<file path="config.mk">
export PLATFORM = asap7
export DESIGN_NAME = pwm_output_stage
export DESIGN_NICKNAME = d
export VERILOG_FILES = /design/src/rtl/pwm_output_stage.sv
export SDC_FILE = /design/constraint.sdc
export NUM_CORES = 1
export LEC_CHECK = 0
export BUFFER_PORTS_ARGS = -buffer_cell BUFx2_ASAP7_75t_R
export CAP_MARGIN = 5
export CORE_ASPECT_RATIO = 0.9
export CORE_UTILIZATION = 51
export CORNER = WC
export DETAILED_ROUTE_END_ITERATION = 10
export GPL_ROUTABILITY_DRIVEN = 0
export GPL_TIMING_DRIVEN = 0
export PLACE_DENSITY_LB_ADDON = 0.25
export REMOVE_ABC_BUFFERS = 1
export SETUP_SLACK_MARGIN = 20.0
export SYNTH_ARGS = -nofsm -noshare
export SYNTH_HDL_FRONTEND = slang
export SYNTH_SLANG_ARGS = --single-unit
</file>
<file path="constraint.sdc">
# times in ps, capacitances in fF
create_clock -name clk -period 420 [get_ports clk]
set_input_delay 0 -clock clk [delete_from_list [all_inputs] [get_ports clk]]
set_output_delay 0 -clock clk [all_outputs]
set_load 3 [all_outputs]
</file>
<file path="src/rtl/pwm_output_stage.sv">
// -----------------------------------------------------------------------------
// PwmOutputStage (module pwm_output_stage)
//
// Drives the 16 user output pins from the configuration registers written by
// the SPI register block. A prescaled 8-bit counter generates one shared PWM
// waveform. The duty cycle is held in a shadow register that reloads only when
// the counter wraps, so a period is never cut short or stretched.
//
// Each pin is selected by two enable bits:
//   en_out=0            -> pin low
//   en_out=1, en_pwm=0  -> pin static high
//   en_out=1, en_pwm=1  -> pin follows the PWM waveform
//
// Parameters:
//   PRESCALE         clk cycles per PWM counter step (1..65535)
//
// Ports:
//   clk              system clock, rising edge
//   rst              asynchronous active-high reset
//   en_reg_out_7_0   output enables, pins 7..0
//   en_reg_out_15_8  output enables, pins 15..8
//   en_reg_pwm_7_0   PWM-mode select, pins 7..0
//   en_reg_pwm_15_8  PWM-mode select, pins 15..8
//   pwm_duty_cycle   requested duty (0x00 = 0%, 0xFF = 100%)
//   out              registered pin drive
//   period_start     one-cycle pulse on the first cycle of each PWM period,
//                    aligned with the first pin value derived from count 0
// -----------------------------------------------------------------------------
module pwm_output_stage #(
    parameter int unsigned PRESCALE = 3000
) (
    input  logic        clk,
    input  logic        rst,
    input  logic [7:0]  en_reg_out_7_0,
    input  logic [7:0]  en_reg_out_15_8,
    input  logic [7:0]  en_reg_pwm_7_0,
    input  logic [7:0]  en_reg_pwm_15_8,
    input  logic [7:0]  pwm_duty_cycle,
    output logic [15:0] out,
    output logic        period_start
);

    localparam logic [15:0] PRE_LAST = 16'(PRESCALE - 1);

    logic [15:0] r_preCnt;
    logic [7:0]  r_pwmCnt;
    logic [7:0]  r_dutyQ;
    logic        r_wrapSeen;

    logic        w_tick;
    logic        w_wrap;
    logic        w_pwmRaw;
    logic [15:0] w_enOut;
    logic [15:0] w_enPwm;
    logic [15:0] w_outNext;

    assign w_tick  = (r_preCnt == PRE_LAST);
    assign w_wrap  = w_tick && (r_pwmCnt == 8'hFF);
    assign w_enOut = {en_reg_out_15_8, en_reg_out_7_0};
    assign w_enPwm = {en_reg_pwm_15_8, en_reg_pwm_7_0};

    // 0xFF is special-cased so the top duty value means a solid high level;
    // a plain compare would leave one low step per period.
    assign w_pwmRaw  = (r_dutyQ == 8'hFF) || (r_pwmCnt < r_dutyQ);
    assign w_outNext = w_enOut & (~w_enPwm | {16{w_pwmRaw}});

    // Prescaler: counts 0..PRESCALE-1 and advances the PWM counter on tick.
    always_ff @(posedge clk or posedge rst) begin
        if (rst) begin
            r_preCnt <= '0;
        end else if (w_tick) begin
            r_preCnt <= '0;
        end else begin
            r_preCnt <= r_preCnt + 16'd1;
        end
    end

    // PWM counter wraps naturally from 255 to 0.
    always_ff @(posedge clk or posedge rst) begin
        if (rst) begin
            r_pwmCnt <= '0;
        end else if (w_tick) begin
            r_pwmCnt <= r_pwmCnt + 8'd1;
        end
    end

    // Duty shadow reloads on the wrap edge only, so the new value governs
    // the whole of the next period and the current one is left intact.
    always_ff @(posedge clk or posedge rst) begin
        if (rst) begin
            r_dutyQ <= '0;
        end else if (w_wrap) begin
            r_dutyQ <= pwm_duty_cycle;
        end
    end

    // period_start is delayed twice from the wrap: once to reach the first
    // count-0 cycle, and once more to line up with the registered pins.
    always_ff @(posedge clk or posedge rst) begin
        if (rst) begin
            r_wrapSeen   <= 1'b0;
            period_start <= 1'b0;
        end else begin
            r_wrapSeen   <= w_wrap;
            period_start <= r_wrapSeen;
        end
    end

    // All pins share one register stage so PWM pins stay phase-aligned.
    always_ff @(posedge clk or posedge rst) begin
        if (rst) begin
            out <= '0;
        end else begin
            out <= w_outNext;
        end
    end

endmodule

</file>
# Yosys cells after proc, flatten, opt, wreduce, memory -nomap -nowiden
# Cells that the tools add are included.
[word_totals] reg_bits=50 in_bits=42 out_inout_bits=17 elab_cells=18
[classes] n_addsub=2 eq_ne=3 magnitude_cmp=1 n_bitwise=3 muxes=1 n_reduce_logical=2
[ops] op="$add 16x1->16 const B" count=1
[ops] op="$and 16x16->16" count=1
[ops] op="$eq 16x12->1 const B" count=1
[ops] op="$eq 8x8->1 const B" count=2
[ops] op="$mux 16" count=1
[ops] op="$not 16->16" count=1
[ops] op="$or 16x16->16" count=1
[ops] op="$add 8x1->8 const B" count=1
[ops] op="$lt 8x8->1" count=1
[ops] op="$logic_and 1x1->1" count=1
[ops] op="$logic_or 1x1->1" count=1

# Logic depth before layout (Yosys ltp)
# Gate-level depths: netlist of the first run.
[logic_depth] depth_word=4 depth_mapped=7 depth_no_buf=5

# Least setup slack after synthesis of the first run
# OpenSTA, ideal clock, no wires.
[synth_path] path_type="register to register" start="register r_preCnt[4]" end="register r_preCnt[15]" n_path_buf=0 t_arrival_ps=443.1 setup_time_ps=37.3 period_less_slack_ps=480.4 required_time_ps=382.7 stages_incl_launch_ff=6 slack_ps=-60.4 path_cell_list="DFFASRHQNx1 -> OR5x2 -> OR4x2 -> OR4x2 -> OR3x1 -> XNOR2x1"
[synth_between] elab_chain_len=2 word_cells_on_any_way=3 classes_between="add/sub (1); eq/ne (1); mux (1)"
[synth_lines] item="start: declaration" line_no="45" rtl="logic [15:0] r_preCnt;"
[synth_lines] item="start signal: assignment" line_no="74" rtl="r_preCnt <= r_preCnt + 16'd1;"
[synth_lines] item="$add 16x1->16 / $eq 16x12->1 (equally long branches)" line_no="74, 57"
[synth_lines] item="$mux 16 *" line_no="71" rtl="end else if (w_tick) begin"
# Every way passes the cells marked *; elsewhere a longest branch is shown, timed or not.
# A chain may end at the register's enable or synchronous reset.

# Worst setup path after layout of the first run
# Same ends and word-level chain as after synthesis.

==> run metrics, run 1 <==
commonest cells after routing, fill and taps aside=174 x BUFx2, 50 x DFFASRHQNx1, 50 x TIEHIx1; cell-by-cell trace of the critical path=BUFx3 > OR5x2 > OR4x2 > OR4x2 > OR3x1 > XNOR2x1; vias in the first global route=about 3,300; Slew Limit Headroom=57.34%; io pins=59; # setup viols final=44; Clk pwr share=around 36%; total routed wirelength=~1100 µm; # diodes=0; DRT Pass-1 Iters=4; die height=10.41 µm; WL M4=155 µm; Req. time, crit path=479 ps; cts bufs inserted=5; Synth Instances=265; WP data arrival=538 ps; aggregate global routing overflow=0; synth unique cells=29; combinational power share=21.9%; DRT antenna net count=0; PnR Total Power=0.1648 mW; Critical Path Slowest Stage Cell=DFFASRHQNx1; critical path fanouts, max=3; share of layout cells above drive strength 1=55.95%; full die area=118.1 µm²; Multi-input gate area=19.26 µm²; RSZ-0062 raised after global routing=yes; P_sw=roughly 0.050 mW; Rows=30; Peak Freq=2087 MHz; hold slack=a little over 4 ps; htree depth=2; placed inst area=47.72 µm²; Crit path largest cell delay=111 ps; clk sinks=50; LEAKAGE=729.2 nW; WP buf/inv=1; clock-pin transition on the worst setup and hold timing paths=67 ps; critical path class=register to register; Root Driver=BUFx2; Int Pwr=0.1136 mW; area delta synth->final=51.51%; Clk Latency, worst-skew pair=86 ps; Synth area leaders=DFFASRHQNx1 47%, OA221x2 9.3%, OR3x1 9.2%; CTS Buffer Depth=2; register share of total power=42.0%; number of nets in the layout=545; routed vias=3,705; Clock Skews=9.158 ps; Tightest Hold Check Type=input port to register; Crit path max-delay family=simple AND/OR/NAND/NOR gates; DRT iter0 DRCs=95; Max Slew Vio Count=0; VDD IR-drop max=0.001293 V; final hold vios=0; port buffer count=58; Via density=6.569; most common cell after layout, fill and taps aside=BUFx2; Core ar.=75.23 µm²; register area share after synthesis=47.26%; status=complete, but fails checks; Worst-Margin Slew=approximately 140 ps; CTS tree=built; DR WL M3=599 µm; Final Util=roughly 81%; Critical Path End Type=register; fin crit share=114.1%; cell area after synthesis=roughly 40 µm²; top-area cell type share of the netlist area=47.26%; Mean Syn Cell Area=between 0.15 and 0.2 µm²; largest net degree at the start of global routing=21; Yosys reg bits=50; DR WL/cell=approximately 2.0 µm; setup ws final=-59.11 ps; fraction of power spent switching nets=30.62%; first-pass GRT wire length=1524 µm; hpwl dp=534.7 µm; Finished Cell Area=60.77 µm²; pwr dens=around 2700 nW/µm²; Routed M2 length=314 µm; fill count=274; min Tclk post-route=about 480 ps; critical path launch point type=register; most used cell, CP=OR4x2; total track usage=10.13%; Reg area=roughly 19 µm²; DR DRC count=0; MaxCap Viol Count=0; Starting Density=between 50% and 60%; synth warn=1; Die Width=11.35 µm; failing checks=setup timing; cell taking the most area after synthesis=DFFASRHQNx1
synth_stat cells:
library cell / number
INVx1: 51
DFFASRHQNx1: 50
OR3x1: 42
OA221x2: 16
BUFx2: 14
NAND2x1: 13
OA21x2: 10
XNOR2x2: 9
XOR2x2: 9
OR4x1: 7
AND2x2: 6
AND3x1: 4
NOR2x1: 4
OAI21x1: 4
OR2x2: 4
OA211x2: 3
OR5x1: 3
OR5x2: 3
AO221x1: 2
OR4x2: 2
AND4x1: 1
AND5x1: 1
AO21x1: 1
MAJx2: 1
NOR3x1: 1
OA22x2: 1
OR2x4: 1
TIEHIx1: 1
XNOR2x1: 1
power groups by stage:
| stage | registers [mW] | logic, mW | clock network, mW |
|---|---|---|---|
| after CTS | 0.0692 | 0.0338 | 0.0591 |
| after detailed placement | 0.0715 | 0.0238 | 0 |
| final | 0.0692 | 0.0360 | 0.0595 |
| after global placement | 0.0715 | 0.0224 | 0 |
| after floorplan | 0.0715 | 0.0142 | 0 |
| after global routing | 0.0693 | 0.0376 | 0.0617 |
what timing repair did:
item,4_1_cts,5_1_grt
endpoints found under the hold margin,72,7
pin swaps,51,14
hold buffers,80,7
gates cloned,2,2
resized for setup,38,12
setup buffers,37,11
setup endpoints to repair,42,46
worst reg2reg max path, stage delays in order (launching register included):
cell and delay (ps):
DFFASRHQNx1 111, BUFx3 37, OR5x2 76, OR4x2 71
OR4x2 82, OR3x1 55, XNOR2x1 20
cells by family (layout without fill, tap and decap cells):
kind of cell / after synthesis / in the layout / share of synthesized area, %
adders and majority gates: 1 / 1 / 0.3272
buffers and inverters: 65 / 252 / 8.106
other: 1 / 50 / 0.1091
DFF: 50 / 50 / 47.26
xor gates and xnor gates: 19 / 19 / 7.634
AOI/OAI and AO/OA: 37 / 37 / 15.19
and+or+nand+nor: 92 / 95 / 21.37
metal layers:
metal  vias up  part of all wire (%)  track usage [%]
M3         366                    53            21.34
M6           0                     0                0
M7           -                     0                0
M2        1948                    28            20.87
M5           0                   5.4            3.486
M1        1331                     -                -
M4          60                    14            3.801
registers in the layout, indices dropped and copies added (netlist names):
| signal | cells |
|---|---|
| out | 16 |
| r_wrapSeen | 1 |
| r_preCnt | 16 |
| r_pwmCnt | 8 |
| period_start | 1 |
| r_dutyQ | 8 |
per-stage QoR:
step / setup slack [ps] / instances / setup TNS, ps
2_1_floorplan: -62.95 / 300 / -1443
3_3_place_gp: -101.1 / 418 / -2620
3_5_place_dp: -103.4 / 420 / -2820
4_1_cts: -60.50 / 547 / -996.4
5_1_grt: -65.98 / 564 / -1418
6_report: -59.11 / 564 / -1177
path summary, 6_finish.rpt:
kind	from	cells past startpoint	end	slack (ps)
max in group asynchronous	rst	6	r_pwmCnt[1]$_DFFE_PP0P_	344
setup / recovery	r_preCnt[4]$_DFF_PP0_	6	r_preCnt[15]$_DFF_PP0_	-59
hold reg to reg	r_wrapSeen$_DFF_PP0_	1	period_start$_DFF_PP0_	65
setup reg to reg	r_preCnt[4]$_DFF_PP0_	6	r_preCnt[15]$_DFF_PP0_	-59
min in group asynchronous	rst	6	out[8]$_DFF_PP0_	18
hold / removal	en_reg_pwm_15_8[1]	4	out[9]$_DFF_PP0_	4
cell type report:
cell class / count / area share (%)
flip-flops and latches: 50 / 31.19
well taps: 60 / 2.879
clock buffers: 8 / 1.344
repair buffers: 193 / 25.53
multi-input cells: 152 / 31.69
inverters: 51 / 3.767
tie cells: 50 / 3.599
No activity file was read; power rests on OpenSTA's default activity.
==> inputs of run 2 (changes only) <==
--- a/config.mk
+++ b/config.mk
@@ -8,7 +8,7 @@
 export BUFFER_PORTS_ARGS = -buffer_cell BUFx2_ASAP7_75t_R
 export CAP_MARGIN = 5
 export CORE_ASPECT_RATIO = 0.9
-export CORE_UTILIZATION = 51
+export CORE_UTILIZATION = 46
 export CORNER = WC
 export DETAILED_ROUTE_END_ITERATION = 10
 export GPL_ROUTABILITY_DRIVEN = 0
==> run metrics, run 2 (same netlist as run 1, synthesis figures left out) <==
cell-by-cell trace of the critical path=BUFx3 > OR5x2 > OR4x2 > BUFx3 > OR4x1 > XNOR2x2; Core ar.=~84 µm²; pwr dens=2682 nW/µm²; total routed wirelength=947 µm; DR WL/cell=1.664 µm; hpwl dp=527.7 µm; full die area=128.6 µm²; Hold Crit Depth=4; worst reg-to-reg path cell count=6; routed vias=3,491; Clk Latency, worst-skew pair=88 ps; Max Slew Vio Count=0; hold_sp=en_reg_pwm_7_0[4]; Clk pwr share=36.0%; min Tclk post-route=467.6 ps; R2R Path End=r_pwmCnt[7]$_DFFE_PP0P_; P_sw=0.04916 mW; fraction of power spent switching nets=30.11%; Routed M2 length=316 µm; most used cell, CP=BUFx3; number of nets in the layout=547; M3 global-route usage=~18%; Starting Density=47.50%; LEAKAGE=around 720 nW; WP buf/inv=2; M4 Usage GRT=2.405%; vias in the first global route=3,347; MaxCap Viol Count=0; Slew Limit Headroom=59.55%; setup slack, reg-to-reg=-48 ps; total track usage=8.934%; Hold Path End=out[4]$_DFF_PP0_; worst slack, placed=-101.1 ps; Critical Path Slowest Stage Cell=DFFASRHQNx1; largest net degree at the start of global routing=21; Finished Cell Area=60.87 µm²; Req. time, crit path=484 ps; grt M2 use=19.94%; cts bufs inserted=5; DRT iter0 DRCs=96; Root Driver=BUFx2; CTS tree=built; busiest layer in global routing=M2; WL M4=127 µm; most common cell after layout, fill and taps aside=BUFx2; DRT Pass-1 Iters=3; commonest cells after routing, fill and taps aside=182 x BUFx2, 50 x DFFASRHQNx1, 50 x TIEHIx1; WP data arrival=532 ps; Clock Skews=around 11 ps; setup ws final=-47.62 ps; failing checks=setup timing; VDD IR-drop max=0.001403 V; Crit path largest cell delay=112 ps; clock-pin transition on the worst setup and hold timing paths=roughly 67 ps; combinational power share=21.6%; Peak Freq=2138 MHz; Rows=32; critical path launch point type=register; critical path class=register to register; # setup viols final=31; Worst-Margin Slew=129.4 ps; critical path fanouts, max=3; clk sinks=50; final hold vios=0; share of layout cells above drive strength 1=55.45%; Via density=between 6 and 7; RSZ-0062 raised after global routing=yes; Worst R2R Start=r_preCnt[4]$_DFF_PP0_; htree depth=2; Tightest Hold Check Type=input port to register; first-pass GRT wire length=1494 µm; Critical Path End Type=register; Crit path max-delay family=simple AND/OR/NAND/NOR gates; largest registers=out x16, r_preCnt x16; aggregate global routing overflow=0; Die Width=11.84 µm; # diodes=0; area delta synth->final=51.76%; status=complete, but fails checks; port buffer count=58; register share of total power=42.4%; DRT antenna net count=0; DR WL M3=457 µm; placed inst area=47.87 µm²; CTS Buffer Depth=2; die height=between 10 and 15 µm; io pins=59; DR DRC count=0; fin crit share=111.3%; Int Pwr=0.1134 mW
==> run 2: changes by cell type in the layout (fill, tap and decap cells not counted), moves of 2 or more <==
cell,previous run,this run
BUFx6f,13,7
INVx1,47,49
BUFx2,174,182
BUFx3,10,7
INVx2,4,2
BUFx12f,1,4
==> run 2: cell type report <==
type,count,area (µm²)
Clock buffer,7,0.7727
Tie cell,50,2.187
Sequential cell,50,18.95
Tap cell,64,1.866
Timing Repair Buffer,195,15.59
Multi-Input combinational cell,152,19.25
Inverter,51,2.260
Fill cell,362,23.58
==> run 2: per-stage QoR <==
step           TNS (ps)  cells  hold WS (ps)  power [mW]  utilization, %
6_report         -813.0    569         2.334      0.1632           72.08
5_1_grt           -1024    569        -2.618      0.1684           72.08
4_1_cts          -776.0    552        0.3369      0.1626           70.42
3_5_place_dp      -2733    424         31.56     0.09539           56.68
3_3_place_gp      -2618    422         40.28     0.09391           56.04
2_1_floorplan     -1443    300         14.30     0.08564               -
==> run 2: worst max-delay path by stage <==
stage,from,endpoint,slack [ps],depth (start not counted)
final,r_preCnt[4]$_DFF_PP0_,r_pwmCnt[7]$_DFFE_PP0P_,-48,6
after global routing,r_preCnt[4]$_DFF_PP0_,r_pwmCnt[7]$_DFFE_PP0P_,-58,6
after CTS,r_preCnt[4]$_DFF_PP0_,r_dutyQ[5]$_DFFE_PP0P_,-53,5
after detailed placement,r_preCnt[14]$_DFF_PP0_,r_dutyQ[5]$_DFFE_PP0P_,-101,5
after global placement,r_preCnt[14]$_DFF_PP0_,r_dutyQ[1]$_DFFE_PP0P_,-102,5
after floorplan,r_preCnt[14]$_DFF_PP0_,r_dutyQ[0]$_DFFE_PP0P_,-63,5
==> run 2: per-layer routing <==
metal | vias up | part of all wire [%]
M7 | - | 0
M6 | 0 | 0
M5 | 0 | 4.9
M4 | 44 | 13
M3 | 260 | 48
M2 | 1854 | 33
M1 | 1333 | -
==> run 2: tightest hold or removal path: stages <==
cell,delay (ps)
BUFx2,19
INVx1,11
OR3x1,45
OA221x2,46
==> run 2: power by group through the flow <==
stage	Sequential, mW	Combinational (mW)	Clock, mW
4_1_cts	0.0692	0.0345	0.0589
3_5_place_dp	0.0715	0.0239	0
3_3_place_gp	0.0715	0.0224	0
2_1_floorplan	0.0715	0.0142	0
5_1_grt	0.0693	0.0372	0.0619
6_report	0.0692	0.0353	0.0587
==> run 2: what timing repair did <==
action,in CTS,in global routing
endpoints found under the hold margin,74,2
endpoints found under the setup margin,42,45
pin swaps,53,18
gates resized for setup,25,6
setup buffers,32,16
cloned,4,0
hold buffers,85,2
==> inputs of run 3 (changes only) <==
==> constraint.sdc (replaced) <==
# times in ps, capacitances in fF
create_clock -name clk -period 590 [get_ports clk]
set_input_delay 0 -clock clk [delete_from_list [all_inputs] [get_ports clk]]
set_output_delay 0 -clock clk [all_outputs]
set_load 3 [all_outputs]
==> run metrics, run 3 (same netlist as run 1, synthesis figures left out) <==
Worst-Margin Slew=180.2 ps; Critical Path Slowest Stage Cell=DFFASRHQNx1; io pins=59; commonest cells after routing, fill and taps aside=139 x BUFx2, 50 x INVx1, 50 x DFFASRHQNx1, 50 x TIEHIx1, 42 x OR3x1; Max Slew Vio Count=0; most common cell after layout, fill and taps aside=BUFx2; DRT antenna net count=0; DR WL/cell=1.507 µm; DR DRC count=0; Slew Limit Headroom=a little over two fifths; vias in the first global route=3,049; area delta synth->final=35.84%; hold slack=14.16 ps; status=completed; Req. time, crit path=675 ps; total routed wirelength=767 µm; DRT iter0 DRCs=72; # diodes=0; cell-by-cell trace of the critical path=NAND2x1 > OR5x2 > OR4x2 > OR5x1 > OA21x2 > BUFx2; aggregate global routing overflow=0; port buffer count=58; WL M4=68 µm; die height=10.86 µm; Clock Skews=10.31 ps; CTS Buffer Depth=2; hpwl dp=527.7 µm; Tightest Hold Check Type=input port to register; htree depth=2; VDD IR-drop max=slightly below 0.001 V; TNS Setup=0 ps; pwr dens=2091 nW/µm²; Crit path largest cell delay=approximately 120 ps; number of nets in the layout=487; total track usage=7.537%; RSZ-0062 raised after global routing=no; min Tclk post-route=roughly 540 ps; critical path class=register to register; Root Driver=BUFx2; largest registers=out x16, r_preCnt x16; final hold vios=0; largest net degree at the start of global routing=33; Rows=32; WP data arrival=about 630 ps; Critical Path End Type=register; LEAKAGE=589.9 nW; Via density=5.906; first-pass GRT wire length=1288 µm; critical path fanouts, max=15; Core ar.=84.45 µm²; Peak Freq=around 1800 MHz; Starting Density=47.50%; share of layout cells above drive strength 1=a little under half; full die area=between 100 and 150 µm²; Clk Latency, worst-skew pair=approximately 85 ps; fill count=~440; Post-CTS Setup Bufs=0; DR WL M3=approximately 400 µm; Routed M2 length=270 µm; CTS tree=built; WP buf/inv=1; clk sinks=50; clock-pin transition on the worst setup and hold timing paths=68 ps; cts bufs inserted=5; routed vias=3,006; # setup viols final=0; DRT Pass-1 Iters=4; Die Width=11.84 µm; fin crit share=91.90%; Crit path max-delay family=simple AND/OR/NAND/NOR gates; MaxCap Viol Count=0; critical path launch point type=register
## run 3: final cells by class
class	instances	area (µm²)	area share [%]
tap	64	1.866	3.425
multi-input combinational	149	17.88	32.81
sequential	50	18.95	34.79
inverter	51	2.245	4.121
timing repair buffer	138	10.59	19.43
tie	50	2.187	4.014
clock buffer	7	0.7727	1.418
## run 3: per-stage QoR
step	utilization (%)	power [mW]	setup WS (ps)	instances	area (µm²)
after CTS	64.16	0.1142	31.92	507	54.18
final	64.52	0.1139	47.82	509	54.49
after detailed placement	56.68	0.06804	68.86	424	47.87
after global routing	64.52	0.1176	32.90	509	54.49
after global placement	56.04	0.06699	68.28	422	47.33
after floorplan	-	0.06108	107.0	300	41.23
## run 3: worst paths after layout
path                                           to  depth (start not counted)                    from  slack, ps
setup / recovery           r_dutyQ[4]$_DFFE_PP0P_                          6  r_preCnt[14]$_DFF_PP0_         48
hold / removal                  out[12]$_DFF_PP0_                          5      en_reg_out_15_8[4]         14
setup reg to reg           r_dutyQ[4]$_DFFE_PP0P_                          6  r_preCnt[14]$_DFF_PP0_         48
hold reg to reg            period_start$_DFF_PP0_                          1    r_wrapSeen$_DFF_PP0_         65
max in group asynchronous   r_preCnt[7]$_DFF_PP0_                          6                     rst        506
min in group asynchronous       out[15]$_DFF_PP0_                          6                     rst         22
## run 3: timing repair
action | in CTS | in global routing
gates resized for setup | 0 | 1
hold buffers | 76 | 0
endpoints found under the hold margin | 74 | 0
endpoints found under the setup margin | 0 | 8
## run 3: per-layer routing
| layer | vias up | share of wire, % | global-route usage (%) |
|---|---|---|---|
| M7 | - | 0 | 0 |
| M4 | 38 | 8.9 | 2.342 |
| M6 | 0 | 0 | 0 |
| M2 | 1632 | 35 | 15.78 |
| M1 | 1201 | - | - |
| M5 | 2 | 4.4 | 2.508 |
| M3 | 133 | 51 | 16.01 |
## run 3: where the power goes
group,internal [mW],switching (mW),leakage (nW)
Clock,0.0180,0.0235,13.2
Sequential,0.0488,0.000339,99.5
Combinational,0.0125,0.0102,477
Total,0.0793,0.0340,590
## run 3: tightest hold or removal path: stages
cell and delay [ps]:
BUFx2 23, BUFx2 26, BUFx2 27, OA221x2 33
BUFx2 27
